$ cat config.mk
export PLATFORM = asap7
export DESIGN_NAME = storage_bus_arbiter
export DESIGN_NICKNAME = d
export VERILOG_FILES = /design/src/rtl/storage_bus_arbiter.sv
export SDC_FILE = /design/constraint.sdc
export NUM_CORES = 1
export LEC_CHECK = 0
export ABC_CLOCK_PERIOD_IN_PS = 700
export BUFFER_PORTS_ARGS = -buffer_cell BUFx2_ASAP7_75t_R
export CAP_MARGIN = 25
export CORE_ASPECT_RATIO = 1.2
export CORE_MARGIN = 3
export CORE_UTILIZATION = 37
export CORNER = TC
export DETAILED_ROUTE_END_ITERATION = 12
export GPL_ROUTABILITY_DRIVEN = 0
export PLACE_DENSITY = 0.78
export SYNTH_ARGS = -nofsm -noshare
export SYNTH_HDL_FRONTEND = slang
export SYNTH_SLANG_ARGS = --single-unit
$ cat constraint.sdc
# times in ps, capacitances in fF
create_clock -name clk -period 700 [get_ports clk]
set_input_delay 105 -clock clk [delete_from_list [all_inputs] [get_ports clk]]
set_output_delay 105 -clock clk [all_outputs]
set_load 10 [all_outputs]
$ cat src/rtl/storage_bus_arbiter.sv
// storage_bus_arbiter
// Shares the single-port matrix storage between three requesters (0: input
// subsystem, 1: calculator core, 2: display subsystem). Grants are registered
// and one-hot, rotate round-robin, and an unlocked owner is preempted after
// MAX_HOLD contended cycles. Reads are tagged with a per-port rvalid pulse
// that appears RD_LAT cycles after the access.
module storage_bus_arbiter #(
   parameter int ADDR_W   = 8,
   parameter int DATA_W   = 32,
   parameter int MAX_HOLD = 16,
   parameter int RD_LAT   = 1
) (
   input  logic                clk,
   input  logic                rst_n,
   input  logic [2:0]          req,
   input  logic [2:0]          lock,
   input  logic [2:0]          m_we,
   input  logic [3*ADDR_W-1:0] m_addr,
   input  logic [3*DATA_W-1:0] m_wdata,
   output logic [2:0]          gnt,
   output logic [2:0]          rvalid,
   output logic [ADDR_W-1:0]   s_addr,
   output logic [DATA_W-1:0]   s_wdata,
   output logic                s_we,
   output logic                busy
);

   localparam int HOLD_W = $clog2(MAX_HOLD + 1);
   localparam logic [HOLD_W-1:0] HOLD_SAT = HOLD_W'(MAX_HOLD);
   localparam logic [HOLD_W-1:0] HOLD_REL = HOLD_W'(MAX_HOLD - 1);

   typedef enum logic {IDLE, OWN} state_t;

   state_t            state_q, state_d;
   logic [1:0]        owner_q, owner_d;
   logic [2:0]        gnt_q, gnt_d;
   logic [1:0]        rr_ptr_q, rr_ptr_d;
   logic [HOLD_W-1:0] hold_cnt_q, hold_cnt_d;
   logic [RD_LAT-1:0] rd_pipe_q [3];
   logic [RD_LAT-1:0] rd_pipe_d [3];

   logic [2:0] others;
   logic [2:0] cand;
   logic [1:0] win;
   logic       rel;
   logic [2:0] rd_acc;

   // Round-robin search: first candidate at or after ptr, wrapping modulo 3.
   // Caller must check that cand is non-zero before using the result.
   function automatic logic [1:0] rr_pick(input logic [2:0] cand_i, input logic [1:0] ptr);
      logic [1:0] idx;
      int         p;
      idx = 2'd0;
      for (int n = 2; n >= 0; n--) begin
         p = (int'(ptr) + n) % 3;
         if (cand_i[p]) idx = 2'(p);
      end
      return idx;
   endfunction

   // Arbitration: grant, release and preemption decisions for the next cycle.
   always_comb begin
      state_d    = state_q;
      owner_d    = owner_q;
      gnt_d      = gnt_q;
      rr_ptr_d   = rr_ptr_q;
      hold_cnt_d = hold_cnt_q;
      rel        = 1'b0;
      others     = req & ~gnt_q;
      cand       = (state_q == OWN) ? others : req;
      win        = rr_pick(cand, rr_ptr_q);

      case (state_q)
         IDLE: begin
            rel = |req;
         end
         OWN: begin
            // ">=" lets an owner whose counter saturated under lock yield as
            // soon as it drops lock while someone is waiting.
            rel = ~req[owner_q] |
                  (~lock[owner_q] & (|others) & (hold_cnt_q >= HOLD_REL));
            if (!rel && (|others) && (hold_cnt_q != HOLD_SAT))
               hold_cnt_d = hold_cnt_q + 1'b1;
         end
         default: rel = 1'b0;
      endcase

      if (rel) begin
         if (|cand) begin
            state_d    = OWN;
            owner_d    = win;
            gnt_d      = 3'b001 << win;
            rr_ptr_d   = (win == 2'd2) ? 2'd0 : win + 2'd1;
            hold_cnt_d = '0;
         end else begin
            state_d    = IDLE;
            gnt_d      = 3'b000;
            hold_cnt_d = '0;
         end
      end
   end

   // Storage port: combinational pass-through from the owner while it requests.
   always_comb begin
      s_addr  = '0;
      s_wdata = '0;
      s_we    = 1'b0;
      rd_acc  = 3'b000;
      for (int i = 0; i < 3; i++) begin
         if (gnt_q[i] && req[i]) begin
            s_addr    = m_addr[i*ADDR_W +: ADDR_W];
            s_wdata   = m_wdata[i*DATA_W +: DATA_W];
            s_we      = m_we[i];
            rd_acc[i] = ~m_we[i];
         end
      end
   end

   // Read-valid delay line: one RD_LAT-deep shift register per port.
   always_comb begin
      for (int i = 0; i < 3; i++) begin
         rd_pipe_d[i][0] = rd_acc[i];
         for (int j = 1; j < RD_LAT; j++)
            rd_pipe_d[i][j] = rd_pipe_q[i][j-1];
         rvalid[i] = rd_pipe_q[i][RD_LAT-1];
      end
   end

   // State registers; reset drops grants and in-flight read pulses at once.
   always_ff @(posedge clk or negedge rst_n) begin
      if (!rst_n) begin
         state_q    <= IDLE;
         owner_q    <= 2'd0;
         gnt_q      <= 3'b000;
         rr_ptr_q   <= 2'd0;
         hold_cnt_q <= '0;
         for (int i = 0; i < 3; i++) rd_pipe_q[i] <= '0;
      end else begin
         state_q    <= state_d;
         owner_q    <= owner_d;
         gnt_q      <= gnt_d;
         rr_ptr_q   <= rr_ptr_d;
         hold_cnt_q <= hold_cnt_d;
         for (int i = 0; i < 3; i++) rd_pipe_q[i] <= rd_pipe_d[i];
      end
   end

   assign gnt  = gnt_q;
   assign busy = |gnt_q;

endmodule
$ cat asap7_excerpts/config.mk
# From asap7/config.mk (excerpt)
# The design's config.mk overrides what is set with ?=.
export DONT_USE_CELLS          = *x1p*_ASAP7* *xp*_ASAP7*
export DONT_USE_CELLS          += SDF* ICG*
export MIN_ROUTING_LAYER       ?= M2
export MIN_CLK_ROUTING_LAYER   ?= M4
export MAX_ROUTING_LAYER       ?= M7
$ cat asap7_excerpts/tech.lef
# From asap7/lef/asap7_tech_1x_201209.lef (excerpt)
LAYER M2
  TYPE ROUTING ;
  DIRECTION HORIZONTAL ;
  WIDTH 0.018 ;
  PITCH 0.045 0.036 ;
END M2
LAYER M3
  TYPE ROUTING ;
  DIRECTION VERTICAL ;
  PITCH 0.036 ;
  WIDTH 0.018 ;
END M3
LAYER M4
  TYPE ROUTING ;
  DIRECTION HORIZONTAL ;
  PITCH 0.048 ;
  WIDTH 0.024 ;
END M4
LAYER M5
  TYPE ROUTING ;
  DIRECTION VERTICAL ;
  PITCH 0.048 ;
  WIDTH 0.024 ;
END M5
LAYER M6
  TYPE ROUTING ;
  DIRECTION HORIZONTAL ;
  PITCH 0.064 ;
  WIDTH 0.032 ;
END M6
LAYER M7
  TYPE ROUTING ;
  DIRECTION VERTICAL ;
  PITCH 0.064 ;
  WIDTH 0.032 ;
  TYPE ROUTING ;
  DIRECTION VERTICAL ;
END M7
# From asap7/lef/asap7sc7p5t_28_R_1x_220121a.lef (excerpt)
SITE asap7sc7p5t
  CLASS CORE ;
  SIZE 0.054 BY 0.270 ;
END asap7sc7p5t
$ cat asap7_excerpts/setRC.tcl
# From asap7/setRC.tcl (excerpt)
# Resistance in kohm and capacitance in fF, per um of wire. Final timing uses extracted values instead.
set_layer_rc -layer M2 -resistance 4.62311E-02 -capacitance 1.84542E-01
set_layer_rc -layer M3 -resistance 3.63251E-02 -capacitance 1.53955E-01
set_layer_rc -layer M4 -resistance 2.03083E-02 -capacitance 1.89434E-01
set_layer_rc -layer M5 -resistance 1.93005E-02 -capacitance 1.71593E-01
set_layer_rc -layer M6 -resistance 1.18619E-02 -capacitance 1.76146E-01
set_layer_rc -layer M7 -resistance 1.25311E-02 -capacitance 1.47030E-01
set_wire_rc -signal -resistance 3.23151E-02 -capacitance 1.73323E-01
set_wire_rc -clock -resistance 5.13971E-02 -capacitance 1.44549E-01
$ cat asap7_excerpts/cells.lib
/* An excerpt, not the whole library; the values are those that the flow read. It holds, for a
   selection of cell families, the type with the most instances after synthesis (run 1). It also
   covers part of the worst setup path after layout (run 1). Some of that path's arcs have their
   delay table, in full. Of an arc's conditions, only those that set its delay on the path are kept.
   All files have the units and conditions of the first. Other cells, attributes and tables are
   omitted. */
/* asap7/lib/NLDM/asap7sc7p5t_AO_RVT_TT_nldm_211120.lib.gz */
library (asap7sc7p5t_AO_RVT_TT_nldm_211120) {
  delay_model : table_lookup;
  capacitive_load_unit (1,ff);
  leakage_power_unit : "1pW";
  time_unit : "1ps";
  voltage_unit : "1V";
  input_threshold_pct_fall : 50;
  input_threshold_pct_rise : 50;
  nom_temperature : 25;
  nom_voltage : 0.7;
  output_threshold_pct_fall : 50;
  output_threshold_pct_rise : 50;
  slew_lower_threshold_pct_fall : 10;
  slew_lower_threshold_pct_rise : 10;
  slew_upper_threshold_pct_fall : 90;
  slew_upper_threshold_pct_rise : 90;
  operating_conditions (PVT_0P7V_25C) {
    process : 1;
    temperature : 25;
    voltage : 0.7;
  }
  cell (AO221x1_ASAP7_75t_R) {
    area : 0.1458;
    leakage_power () {
      value : 116.07;
    }
    pin (Y) {
      direction : output;
      function : "(A1 * A2) + (B1 * B2) + (C)";
    }
    pin (A1) {
      direction : input;
      capacitance : 0.47191;
    }
    pin (A2) {
      direction : input;
      capacitance : 0.437606;
    }
    pin (B1) {
      direction : input;
      capacitance : 0.517836;
    }
    pin (B2) {
      direction : input;
      capacitance : 0.484954;
    }
    pin (C) {
      direction : input;
      capacitance : 0.481658;
    }
  }
}
/* asap7/lib/NLDM/asap7sc7p5t_INVBUF_RVT_TT_nldm_220122.lib.gz */
library (asap7sc7p5t_INVBUF_RVT_TT_nldm_211120) {
  cell (BUFx2_ASAP7_75t_R) {
    area : 0.0729;
    leakage_power () {
      value : 136.426;
    }
    pin (Y) {
      direction : output;
      function : "A";
    }
    pin (A) {
      direction : input;
      capacitance : 0.534279;
    }
  }
  cell (INVx1_ASAP7_75t_R) {
    area : 0.04374;
    leakage_power () {
      value : 51.1588;
    }
    pin (Y) {
      direction : output;
      function : "!A";
    }
    pin (A) {
      direction : input;
      capacitance : 0.619928;
    }
  }
}
/* asap7/lib/NLDM/asap7sc7p5t_OA_RVT_TT_nldm_211120.lib.gz */
library (asap7sc7p5t_OA_RVT_TT_nldm_211120) {
  lu_table_template (delay_template_7x7_x1) {
    variable_1 : input_net_transition;
    variable_2 : total_output_net_capacitance;
  }
  cell (OA21x2_ASAP7_75t_R) {
    area : 0.10206;
    leakage_power () {
      value : 177.822;
    }
    pin (Y) {
      direction : output;
      function : "(A1 * B) + (A2 * B)";
      timing () {
        related_pin : "B";
        timing_sense : positive_unate;
        timing_type : combinational;
        when : "(A1 * !A2)";
        cell_rise (delay_template_7x7_x1) {
          index_1 ("5, 10, 20, 40, 80, 160, 320");
          index_2 ("1.44, 2.88, 5.76, 11.52, 23.04, 46.08, 92.16");
          values ( \
            "21.7928, 25.4705, 31.8497, 43.6419, 66.6094, 112.272, 203.448", \
            "22.9436, 26.6196, 33.0126, 44.8115, 67.7867, 113.45, 204.626", \
            "25.2324, 28.9025, 35.2839, 47.0827, 70.0692, 115.737, 206.917", \
            "29.2952, 33.0099, 39.4472, 51.2875, 74.2873, 119.955, 211.137", \
            "35.3927, 39.2085, 45.718, 57.6294, 80.7269, 126.425, 217.599", \
            "43.9124, 47.909, 54.5765, 66.5786, 89.7647, 135.739, 226.766", \
            "55.1543, 59.5648, 66.5564, 78.8002, 101.9, 147.681, 239.123" \
          );
        }
      }
    }
    pin (A1) {
      direction : input;
      capacitance : 0.554684;
    }
    pin (A2) {
      direction : input;
      capacitance : 0.584891;
    }
    pin (B) {
      direction : input;
      capacitance : 0.572654;
    }
  }
}
/* asap7/lib/NLDM/asap7sc7p5t_SEQ_RVT_TT_nldm_220123.lib */
library (asap7sc7p5t_SEQ_RVT_TT_nldm_220123) {
  lu_table_template (delay_template_7x7) {
    variable_1 : input_net_transition;
    variable_2 : total_output_net_capacitance;
  }
  cell (DFFASRHQNx1_ASAP7_75t_R) {
    area : 0.37908;
    leakage_power () {
      value : 288.555;
    }
    pin (QN) {
      direction : output;
      function : "IQN";
      timing () {
        related_pin : "CLK";
        timing_sense : non_unate;
        timing_type : rising_edge;
        cell_rise (delay_template_7x7) {
          index_1 ("5, 10, 20, 40, 80, 160, 320");
          index_2 ("0.72, 1.44, 2.88, 5.76, 11.52, 23.04, 46.08");
          values ( \
            "51.286, 56.4726, 65.0016, 79.1087, 103.387, 149.391, 240.437", \
            "53.0107, 58.1956, 66.7304, 80.8384, 105.117, 151.12, 242.151", \
            "56.3661, 61.5683, 70.0939, 84.197, 108.496, 154.343, 245.679", \
            "61.9452, 67.1315, 75.668, 89.7751, 114.05, 160.054, 251.087", \
            "69.8395, 75.034, 83.5705, 97.6775, 121.97, 167.944, 259.157", \
            "80.5917, 85.7686, 94.3048, 108.414, 132.658, 178.637, 269.669", \
            "94.6007, 99.7828, 108.309, 122.414, 146.703, 192.672, 283.54" \
          );
        }
      }
    }
    pin (CLK) {
      direction : input;
      capacitance : 0.462899;
    }
    pin (D) {
      direction : input;
      capacitance : 0.561679;
    }
    pin (RESETN) {
      direction : input;
      capacitance : 0.73979;
    }
    pin (SETN) {
      direction : input;
      capacitance : 1.07945;
    }
    ff (IQN,IQNN) {
      clear : "!SETN";
      clocked_on : "CLK";
      next_state : "!D";
      preset : "!RESETN";
    }
  }
}
/* asap7/lib/NLDM/asap7sc7p5t_SIMPLE_RVT_TT_nldm_211120.lib.gz */
library (asap7sc7p5t_SIMPLE_RVT_TT_nldm_211120) {
  lu_table_template (delay_template_7x7_x1) {
    variable_1 : input_net_transition;
    variable_2 : total_output_net_capacitance;
  }
  cell (AND3x1_ASAP7_75t_R) {
    area : 0.08748;
    pin (Y) {
      direction : output;
      function : "(A * B * C)";
      timing () {
        related_pin : "C";
        timing_sense : positive_unate;
        timing_type : combinational;
        cell_rise (delay_template_7x7_x1) {
          index_1 ("5, 10, 20, 40, 80, 160, 320");
          index_2 ("0.72, 1.44, 2.88, 5.76, 11.52, 23.04, 46.08");
          values ( \
            "23.3016, 27.0503, 33.5195, 45.324, 68.1895, 113.614, 204.341", \
            "24.2844, 28.0267, 34.4878, 46.3021, 69.1707, 114.61, 205.326", \
            "26.0358, 29.7683, 36.2138, 48.0218, 70.8849, 116.319, 207.043", \
            "28.9377, 32.7618, 39.3041, 51.1692, 74.0579, 119.489, 210.214", \
            "33.3822, 37.2865, 43.9505, 56.0574, 79.0223, 124.483, 215.224", \
            "39.6781, 43.7865, 50.6245, 62.7533, 85.8418, 131.498, 222.377", \
            "48.1156, 52.6303, 59.9047, 72.4038, 95.6326, 141.312, 232.267" \
          );
        }
      }
    }
    pin (A) {
      direction : input;
      capacitance : 0.589755;
    }
    pin (B) {
      direction : input;
      capacitance : 0.553015;
    }
    pin (C) {
      direction : input;
      capacitance : 0.55229;
    }
  }
}
# Word-level counts from Yosys, hierarchy flattened
# Index checks and enable logic that the tools add are counted.
op_classes:
  addsub: 4
  div_mod_pow: 3
  n_lt_le_gt_ge: 5
  n_eq_ne: 2
  n_shift: 1
  muxes: 36
  bitwise_logic: 11
  n_reduce_logical: 14
op_table:
  columns: ["operator", "count"]
  rows:
  - ["$lt 32x4->1 const B", 3]
  - ["$mux 32", 3]
  - ["$mod 32x3->32 const B", 2]
  - ["$mod 3x3->32 const B", 1]
  - ["$mux 8", 3]
  - ["$mux 1", 15]
  - ["$mux 5", 3]
  - ["$reduce_or 3->1", 4]
  - ["$bmux 1 s2", 5]
  - ["$mux 2", 4]
  - ["$mux 3", 2]
  - ["$not 1->1", 6]
  - ["$add 5x1->5 const B", 1]
  - ["$ge 5x4->1 const B", 1]
  - ["$logic_and 1x1->1", 5]
  - ["$ne 5x5->1 const B", 1]
  - ["$reduce_and 2->1", 2]
  - ["$reduce_bool 2->1", 2]
  - ["$add 2x1->3 const B", 1]
  - ["$add 2x2->3 const B", 1]
  - ["$and 3x3->3", 1]
  - ["$lt 2x3->1 const B", 1]
  - ["$not 3->3", 1]
  - ["$shl 1x2->3 const A", 1]
  - ["6 further kinds", 7]
totals:
  reg_bits: 16
  input_bits: 131
  out_inout_bits: 48
  wordCells: 84

# Depth between registers and ports, before layout
# Gate-level depths: netlist (run 1).
depth:
  depth_word: 12
  mapped_depth: 8
  depth_no_buf: 6

# Worst setup path after synthesis (run 1)
# No wires, ideal clock.
synth_timing:
  path_type: "reg2out"
  start: "register gnt_q[0] (netlist: gnt[0])"
  end: "output port s_addr[0]"
  arrival_ps: 283.6
  t_required_ps: 595.0
  slack_ps: 311.4
  stages_incl_launch_ff: 6
  n_path_buf: 1
  cell_sequence: "DFFASRHQNx1 -> INVx1 -> AND3x1 -> BUFx2 -> AO221x1 -> OA21x2"
synth_via:
  elab_chain_cells: 4
synth_lines:
  columns: ["element", "line", "text"]
  rows:
  - ["from (decl)", "36", "logic [2:0] gnt_q, gnt_d;"]
  - ["from (signal assigned)", "141", "gnt_q <= gnt_d;"]
  - ["$logic_and 1x1->1", "110", "if (gnt_q[i] && req[i]) begin"]
  - ["$mux 8 (3 in a row)", "110", null]
  - ["to (decl)", "22", "output logic [ADDR_W-1:0] s_addr,"]
# No other way between the ends.

# Worst setup path in the final report (run 1)
layout_timing:
  start: "register gnt_q[1] (netlist: gnt[1])"
  end: "output port s_addr[5]"
layout_via:
  elab_chain_cells: 3
layout_lines:
  columns: ["element", "line"]
  rows:
  - ["$logic_and 1x1->1", "110"]
  - ["$mux 8 (2 in a row)", "110"]
# No other way between the ends.

# Cells and area after synthesis (run 1), for the excerpt's cell types
synth_cell_usage:
  columns: ["lib_cell", "count", "total_area_um2"]
  rows:
  - ["OA21x2", 45, 4.593]
  - ["AO221x1", 42, 6.124]
  - ["BUFx2", 16, 1.166]
  - ["DFFASRHQNx1", 15, 5.686]
  - ["INVx1", 15, 0.656]
  - ["AND3x1", 6, 0.525]
  - ["types not in the excerpt (23)", 54, 5.730]
  - ["total", 193, 24.480]

# Slew, load and delay along the final worst setup path (run 1)
# With extracted wires. A load is pins plus wire; the timer also models wire resistance, so a delay can differ from the table's value at that load.
layout_launch:
  path_type: "reg2out"
  launch_clock_arrival_ps: 44.8
layout_arcs:
  columns: ["lib_cell", "pins", "edges", "wire_delay_in_ps", "in_slew_ps", "fanout", "load_cap_fF", "cell_delay_ps"]
  rows:
  - ["DFFASRHQNx1", "CLK -> QN", "rise -> rise", 0.0, 29.8, 4, 4.57, 81.0]
  - ["INVx4", "A -> Y", "rise -> fall", 0.3, 55.6, 3, 1.87, 12.3]
  - ["AND2x2", "A -> Y", "fall -> fall", 0.1, 13.8, 42, 24.45, 57.1]
  - ["INVx1", "A -> Y", "fall -> rise", 9.7, 100.5, 2, 1.70, 32.8]
  - ["AND3x1", "C -> Y", "rise -> rise", 0.1, 38.8, 1, 0.66, 28.5]
  - ["BUFx3", "A -> Y", "rise -> rise", 0.0, 12.6, 41, 26.61, 48.2]
  - ["AO221x1", "B1 -> Y", "rise -> rise", 9.3, 93.0, 1, 0.65, 42.2]
  - ["OA21x2", "B -> Y", "rise -> rise", 0.0, 14.6, 1, 0.55, 21.7]
  - ["BUFx2", "A -> Y", "rise -> rise", 0.0, 11.3, 1, 10.98, 37.6]
layout_capture:
  arrival_ps: 428.3
  t_required_ps: 595.0
  slack_ps: 166.7

==> results of run 1 <==
## state kept, by name, indices dropped and copies added (netlist names)
signal      flops
owner_q         1
state_q         1
rr_ptr_q        2
rvalid          3
hold_cnt_q      5
gnt             3
## per-layer routing
| metal | up-vias | share of wire (%) |
|---|---|---|
| M4 | 92 | 25 |
| M6 | 0 | 0 |
| M1 | 1107 | - |
| M3 | 368 | 34 |
| M7 | - | 0 |
| M2 | 1453 | 29 |
| M5 | 2 | 12 |
## through the flow
| stage | hold WS (ps) | total power, mW | std cells | utilization (%) | area, um2 |
|---|---|---|---|---|---|
| floorplan | 63.1 | 0.277 | 207 | - | 25.1 |
| global placement | 68.9 | 0.328 | 433 | 60.5 | 38.7 |
| detailed placement | 68.2 | 0.330 | 433 | 60.5 | 38.7 |
| CTS | 61.9 | 0.348 | 437 | 61.1 | 39.1 |
| global route | 60.1 | 0.357 | 437 | 61.1 | 39.1 |
| finish | 60.9 | 0.345 | 437 | 61.1 | 39.1 |
## power groups by stage
| stage | sequential (mW) | combinational (mW) | clock, mW |
|---|---|---|---|
| floorplan | 0.0385 | 0.238 | 0 |
| global placement | 0.0416 | 0.286 | 0 |
| detailed placement | 0.0418 | 0.288 | 0 |
| CTS | 0.0411 | 0.288 | 0.0190 |
| global route | 0.0418 | 0.296 | 0.0201 |
| finish | 0.0410 | 0.286 | 0.0189 |
## worst min-delay path by stage
stage                       from  endpoint  slack, ps  cells past startpoint
after global placement    gnt[0]    gnt[0]         69                      1
after detailed placement  gnt[0]    gnt[0]         68                      1
after CTS                  rst_n    gnt[0]         62                      1
final                      rst_n    gnt[1]         61                      1
after floorplan           gnt[0]    gnt[0]         63                      1
after global routing       rst_n    gnt[1]         60                      1
## final cells by class
cell class / count / area, um2
tie cells: 15 / 0.656
repair buffers: 180 / 13.2
well taps: 64 / 1.87
fillers: 380 / 24.8
multi-input cells: 143 / 16.5
inverters: 16 / 0.744
flip-flops and latches: 15 / 5.69
clock buffers: 4 / 0.423
## cells by family after synthesis
| logic type | synth area share, % |
|---|---|
| buf+inv | 8.99 |
| flops | 23.2 |
| simple gates | 13.7 |
| compound gates | 52.6 |
| xor+xnor | 1.31 |
| other cells | 0.179 |
## cell usage in the layout, fill, tap and decap left out, types with 4 or more instances in the layout
master,instances
AND3x1,6
BUFx2,181
AO221x1,42
DFFASRHQNx1,15
OR4x1,4
OA21x2,45
AND2x2,5
INVx1,15
TIEHIx1,15
OAI21x1,7
NAND2x1,9
==> metrics.yaml, run 1 <==
path_cells: "INVx4 -> AND2x2 -> INVx1 -> AND3x1 -> BUFx3 -> AO221x1 -> OA21x2 -> BUFx2"
outcome: "finished clean"
drtIter0Drc: 124
synthTopCellsByCount: "OA21x2, AO221x1, BUFx2, DFFASRHQNx1, INVx1"
critPathMaxFanout: 42
critPathLaunchType: "flip-flop"
num_rows: 32
ys_seq_area_share_pct: 23.2
r2r_slack_ps: 401
final_max_slew_viol_count: 0
grt_max_degree: 43
post-place-ws_ps: 187
end_kind: "primary output"
cts.sinks: 15
root_buffer: "BUFx2"
internal_power_uw: 143
cpPeakStageDelay_ps: 81
synth.most_common_cell: "OA21x2"
grt_pass1_wl_um: 1740
via_per_inst: 6.92
r2r_start: "rr_ptr_q[1]"
final.setup.tns_ps: 0
critical_path.top_delay_family: "buffers and inverters"
dieWidth_um: 13.4
grt_use_m3_pct: 10.6
track_usage_pct: 7.10
cts_tree: "done"
start_util_pct: 38.3
arrival_ps: 428
firstDrtPassIters: 6
p_leak_nw: 30.7
worstSetupEndpoint: "s_addr[5]"
maxSlewHeadroom_pct: 58.3
critPathKind: "reg -> out"
required_ps: 595
startpoint: "gnt[1]"
r2r_cells: 6
route.detailed.drc: 0
yosys.area.top_type: "AO221x1"
pwr-share-clk_pct: 5.5
synth_cell_types: 29
nets: 505
setup_viol: 0
pin_count: 179
fin_ws_ps: 167
h-tree-depth: 1
timing.rr.end: "rr_ptr_q[0]"
wl_m2_um: 374
die_h_um: 14.9
clock_latency_ps: 45
grt.busiest_layer: "M2"
power_density_mw_per_mm2: 8840
yosysWarningCount: 1
wl_per_cell_um: 2.93
syn_avg_cell_area_um2: 0.127
syn_inst: 193
cts.path.max_buffers: 2
p_sw_share_pct: 58.5
cts_resized: 0
drt-total-wl_um: 1280
syn_area_um2: 24.5
cts_hold_buf: 0
cap_viol_max_count: 0
antenna_left: 0
seq_power_share_pct: 11.9
p_sw_uw: 202
m4_length_um: 315
grt_pass1_vias: 2672
worst_pin_slew_ps: 134
pwr-share-comb_pct: 82.7
gr-total-overflow: 0
numCtsBuffers: 3
min_path_type: "in -> async"
dpl.hpwl_um: 1120
cp_num_buf_inv: 4
die-area_um2: 200
globalRoutem2Util_pct: 13.3
synth_ff_type: "DFFASRHQNx1"
diodes: 0
ir_drop_uv: 1350
period_share_pct: 76.2
finalHoldViolations: 0
min_period_ps: 533
fin_worst_skew_ps: 4.72
ys_async_sr_fraction_pct: 100
drive_above_1_share_pct: 66.2
clkTransAtPathRegs_ps: 30
grtUsagem4_pct: 6.83
rsz0062_at_grt: "no"
path_depth: 8
crit_slowest_cell: "DFFASRHQNx1"
cts_setup_buffers: 0
core_um2: 63.9
fmax_mhz: 1880
wl_m3_um: 432
area_growth_pct: 59.6
ys_seq_elements: 15
synth.area.top_cells: "AO221x1, DFFASRHQNx1, OA21x2"
vias: 3022
yosysTopAreaCellShare_pct: 25.0
io_buffer_count: 178
No activity file was read; power rests on OpenSTA's default activity.
==> run 2: changes to the inputs <==
- ABC_AREA: unset -> 1
- ABC_CLOCK_PERIOD_IN_PS: 700 -> 510
- PLACE_DENSITY: 0.78 -> 0.74
- clock period: 700 -> 510 ps (I/O delays scaled with it)
==> metrics.yaml, run 2 <==
required_ps: 434
area_growth_pct: 49.6
cts.path.max_buffers: 2
critPathMaxFanout: 41
diodes: 0
drive_above_1_share_pct: 53.3
syn_inst: 278
layout_common_cells: "BUFx2, AO21x1, OA21x2"
vias: 3311
synthTopCellsByCount: "AO21x1, OA21x2, INVx1, NAND2x1, NOR2x1"
final.setup.tns_ps: 0
synth_ff_type: "DFFASRHQNx1"
setup_viol: 0
track_usage_pct: 6.74
h-tree-depth: 1
clkTransAtPathRegs_ps: 32
grt_pass1_vias: 3155
synth.most_common_cell: "AO21x1"
cts_hold_buf: 0
route.detailed.drc: 0
yosys.area.top_type: "AO21x1"
outcome: "finished clean"
power_density_mw_per_mm2: 12100
firstDrtPassIters: 3
ys_async_sr_fraction_pct: 100
drtIter0Drc: 28
largest_reg_flops: 5
synth.area.top_cells: "AO21x1, DFFASRHQNx1, OA21x2"
core_um2: 76.5
min_period_ps: 419
critPathKind: "reg -> out"
gr-total-overflow: 0
r2r_cells: 8
rsz0062_at_grt: "no"
grt_max_degree: 43
nets: 590
r2r_slack_ps: 188
top_register: "hold_cnt_q"
root_buffer: "BUFx2"
worstSetupEndpoint: "s_wdata[9]"
finalHoldViolations: 0
clock_latency_ps: 45
cts_tree: "done"
fin_ws_ps: 91.0
pin_count: 179
start_util_pct: 38.5
synth_cell_types: 25
syn_avg_cell_area_um2: 0.106
num_rows: 35
final_common_cell: "BUFx2"
die-area_um2: 223
cts.sinks: 15
ys_seq_elements: 15
period_share_pct: 82.2
maxSlewHeadroom_pct: 61.5
numCtsBuffers: 3
ir_drop_uv: 2330
fmax_mhz: 2390
post-place-ws_ps: 115
antenna_left: 0
drt-total-wl_um: 1330
arrival_ps: 343
wl_per_cell_um: 2.52
dieWidth_um: 14.1
timing.rr.end: "hold_cnt_q[2]"
yosysWarningCount: 1
startpoint: "gnt[1]"
p_leak_nw: 36.9
min_path_type: "in -> async"
end_kind: "primary output"
die_h_um: 15.8
layout.cells.non_filler: 528
grt_pass1_wl_um: 1860
cts_setup_buffers: 0
dpl.cell_count: 524
r2r_start: "rr_ptr_q[1]"
io_buffer_count: 178
cap_viol_max_count: 0
cts_resized: 0
yosysTopAreaCellShare_pct: 24.9
via_per_inst: 6.27
syn_area_um2: 29.5
ys_seq_area_share_pct: 19.3
worst_pin_slew_ps: 123
critPathLaunchType: "flip-flop"
fin_worst_skew_ps: 4.41
final_max_slew_viol_count: 0
dpl.hpwl_um: 1170
[run 2: how the worst min path moves through the flow]
| stage | startpoint | slack, ps | endpoint | cells past startpoint |
|---|---|---|---|---|
| after detailed placement | state_q | 70 | state_q | 1 |
| after floorplan | rst_n | 55 | gnt[0] | 0 |
| after global routing | rst_n | 31 | owner_q[1] | 1 |
| final | rst_n | 31 | owner_q[1] | 1 |
| after global placement | state_q | 69 | state_q | 1 |
| after CTS | rst_n | 32 | gnt[2] | 1 |
[run 2: routing by layer]
| layer | share of wire, % | wire [um] | vias to the layer above | GRT usage [%] |
|---|---|---|---|---|
| M1 | - | - | 1291 | - |
| M2 | 31 | 411 | 1651 | 13.1 |
| M3 | 33 | 435 | 285 | 9.98 |
| M4 | 20 | 272 | 84 | 4.96 |
| M5 | 16 | 209 | 0 | 5.98 |
| M6 | 0 | 0 | 0 | 0 |
| M7 | 0 | 0 | - | 0 |
[run 2: per-stage QoR]
step	utilization [%]	cell area, um2	hold WS [ps]	power, mW
after floorplan	-	30.1	55.3	0.443
after global placement	57.2	43.8	69.1	0.514
after detailed placement	57.2	43.8	69.9	0.517
after CTS	57.6	44.1	31.6	0.536
after global routing	57.6	44.1	31.2	0.553
final	57.6	44.1	30.6	0.533
[run 2: report_power, final]
part           internal (mW)  total, mW  switching, mW
sequential            0.0415     0.0555         0.0140
clock                0.00704     0.0198         0.0128
combinational          0.159      0.458          0.299
[run 2: worst max-delay path, cell delays in order, from the launching register on]
cell and delay, ps:
DFFASRHQNx1 76, NOR2x1 22, INVx1 17, AND3x1 26, BUFx3 49, AO21x1 31
OA21x2 22, BUFx2 37
[run 2: cells by family (layout without fill, tap and decap cells)]
logic type,after synthesis,count (layout),synth area share (%)
DFF,15,15,19.3
AOI/OAI and AO/OA,150,150,49.5
and+or+nand+nor,60,60,20.2
other,1,15,0.148
buffers and inverters,52,218,10.8
[run 2: area by class of cell]
type,count,area [um2]
Fill cell,465,32.5
Clock inverter,1,0.0875
Inverter,32,1.52
Timing Repair Buffer,182,13.3
Tap cell,70,2.04
Multi-Input combinational cell,210,20.5
Sequential cell,15,5.69
Clock buffer,3,0.219
Tie cell,15,0.656
==> run 3: changes to the inputs <==
- ABC_CLOCK_PERIOD_IN_PS: 510 -> 360
- PLACE_DENSITY: 0.74 -> 0.77
- clock period: 510 -> 360 ps (I/O delays scaled with it)
==> metrics.yaml, run 3 (synthesized netlist as in run 2, its figures left out) <==
outcome: "finished clean"
start_util_pct: 38.5
layout.cells.non_filler: 532
dpl.hpwl_um: 1190
drt-total-wl_um: 1340
area_growth_pct: 55.0
nets: 594
drive_above_1_share_pct: 54.1
largest_reg_flops: 5
pin_count: 179
dpl.cell_count: 526
cts.sinks: 15
globalRoutem2Util_pct: 12.9
min_path_type: "in -> async"
root_buffer: "BUFx2"
min_period_ps: 350
cap_viol_max_count: 0
numCtsBuffers: 3
grt_max_degree: 43
r2r_slack_ps: 74
critPathKind: "reg -> out"
grt_use_m3_pct: 11.0
vias: 3263
wl_per_cell_um: 2.52
num-fill-cells: 445
power_density_mw_per_mm2: 17400
route.detailed.drc: 0
critPathMaxFanout: 42
io_buffer_count: 178
setup_viol: 0
clkTransAtPathRegs_ps: 27
clock_latency_ps: 43
critPathLaunchType: "flip-flop"
fin_util_pct: 59.7
via_per_inst: 6.13
fin_ws_ps: 9.95
seqCellArea_um2: 5.69
die-area_um2: 223
final_common_cell: "BUFx2"
top_register: "hold_cnt_q"
fin_worst_skew_ps: 3.23
layout_common_cells: "BUFx2, AO21x1, OA21x2"
antenna_left: 0
multiInputGateArea_um2: 20.6
diodes: 0
arrival_ps: 296
core_um2: 76.5
maxSlewHeadroom_pct: 72.5
cts_tree: "done"
worst_pin_slew_ps: 88.1
fmax_mhz: 2860
period_share_pct: 97.2
p_leak_nw: 40.7
final_max_slew_viol_count: 0
grt.busiest_layer: "M2"
cts.path.max_buffers: 2
die_h_um: 15.8
required_ps: 306
end_kind: "primary output"
h-tree-depth: 1
gr-total-overflow: 0
grt_pass1_vias: 3156
cts_hold_buf: 0
drtIter0Drc: 46
num_rows: 35
grtUsagem4_pct: 4.98
ir_drop_uv: 3760
post-place-ws_ps: 13.8
firstDrtPassIters: 4
dieWidth_um: 14.1
grt_pass1_wl_um: 1880
track_usage_pct: 6.82
finalHoldViolations: 0
-- run 3: final timing paths --
path | to | startpoint | cells after the start
min | gnt[2] | rst_n | 1
max | s_we | gnt[2] | 7
min reg2reg | state_q | state_q | 1
min in group clk | rvalid[2] | m_we[2] | 2
max reg2reg | hold_cnt_q[2] | rr_ptr_q[1] | 9
max in group asynchronous | state_q | rst_n | 1
-- run 3: area by class of cell --
class | count | area share (%)
clock buffer | 4 | 0.639
multi-input combinational | 210 | 45.1
tie | 15 | 1.44
tap | 70 | 4.47
inverter | 32 | 3.35
sequential | 15 | 12.5
timing repair buffer | 186 | 32.5
-- run 3: critical path: stages, from the launching register on --
cell and delay (ps):
DFFASRHQNx1 67, NOR2x1 19, BUFx10 31, INVx2 20, BUFx12f 28, NOR2x2 17, AOI21x1 15, BUFx4f 28
-- run 3: what timing repair did --
item | in CTS | in global routing
setup buffers | 2 | 0
pin swaps | 0 | 1
endpoints found under the setup margin | 41 | 41
hold endpoints to repair | 0 | 0
resized for setup | 2 | 53
-- run 3: metrics by stage --
stage / power, mW / TNS [ps] / hold slack, ps / instance area (um2)
detailed placement: 0.742 / 0 / 64.4 / 44.1
finish: 0.796 / 0 / 10.7 / 45.7
CTS: 0.774 / 0 / 12.0 / 44.6
global route: 0.827 / -0.670 / 10.5 / 45.7
global placement: 0.738 / 0 / 64.2 / 44.1
floorplan: 0.627 / 0 / 32.8 / 30.1
-- run 3: metal layers --
metal,vias up,wire length (um)
M7,-,0
M6,0,0
M5,0,175
M4,80,251
M3,248,499
M2,1636,414
M1,1299,-
-- run 3: power breakdown --
part           internal (mW)  switching, mW  total [mW]
clock                 0.0113         0.0159      0.0272
sequential            0.0588         0.0184      0.0773
combinational          0.261          0.431       0.692
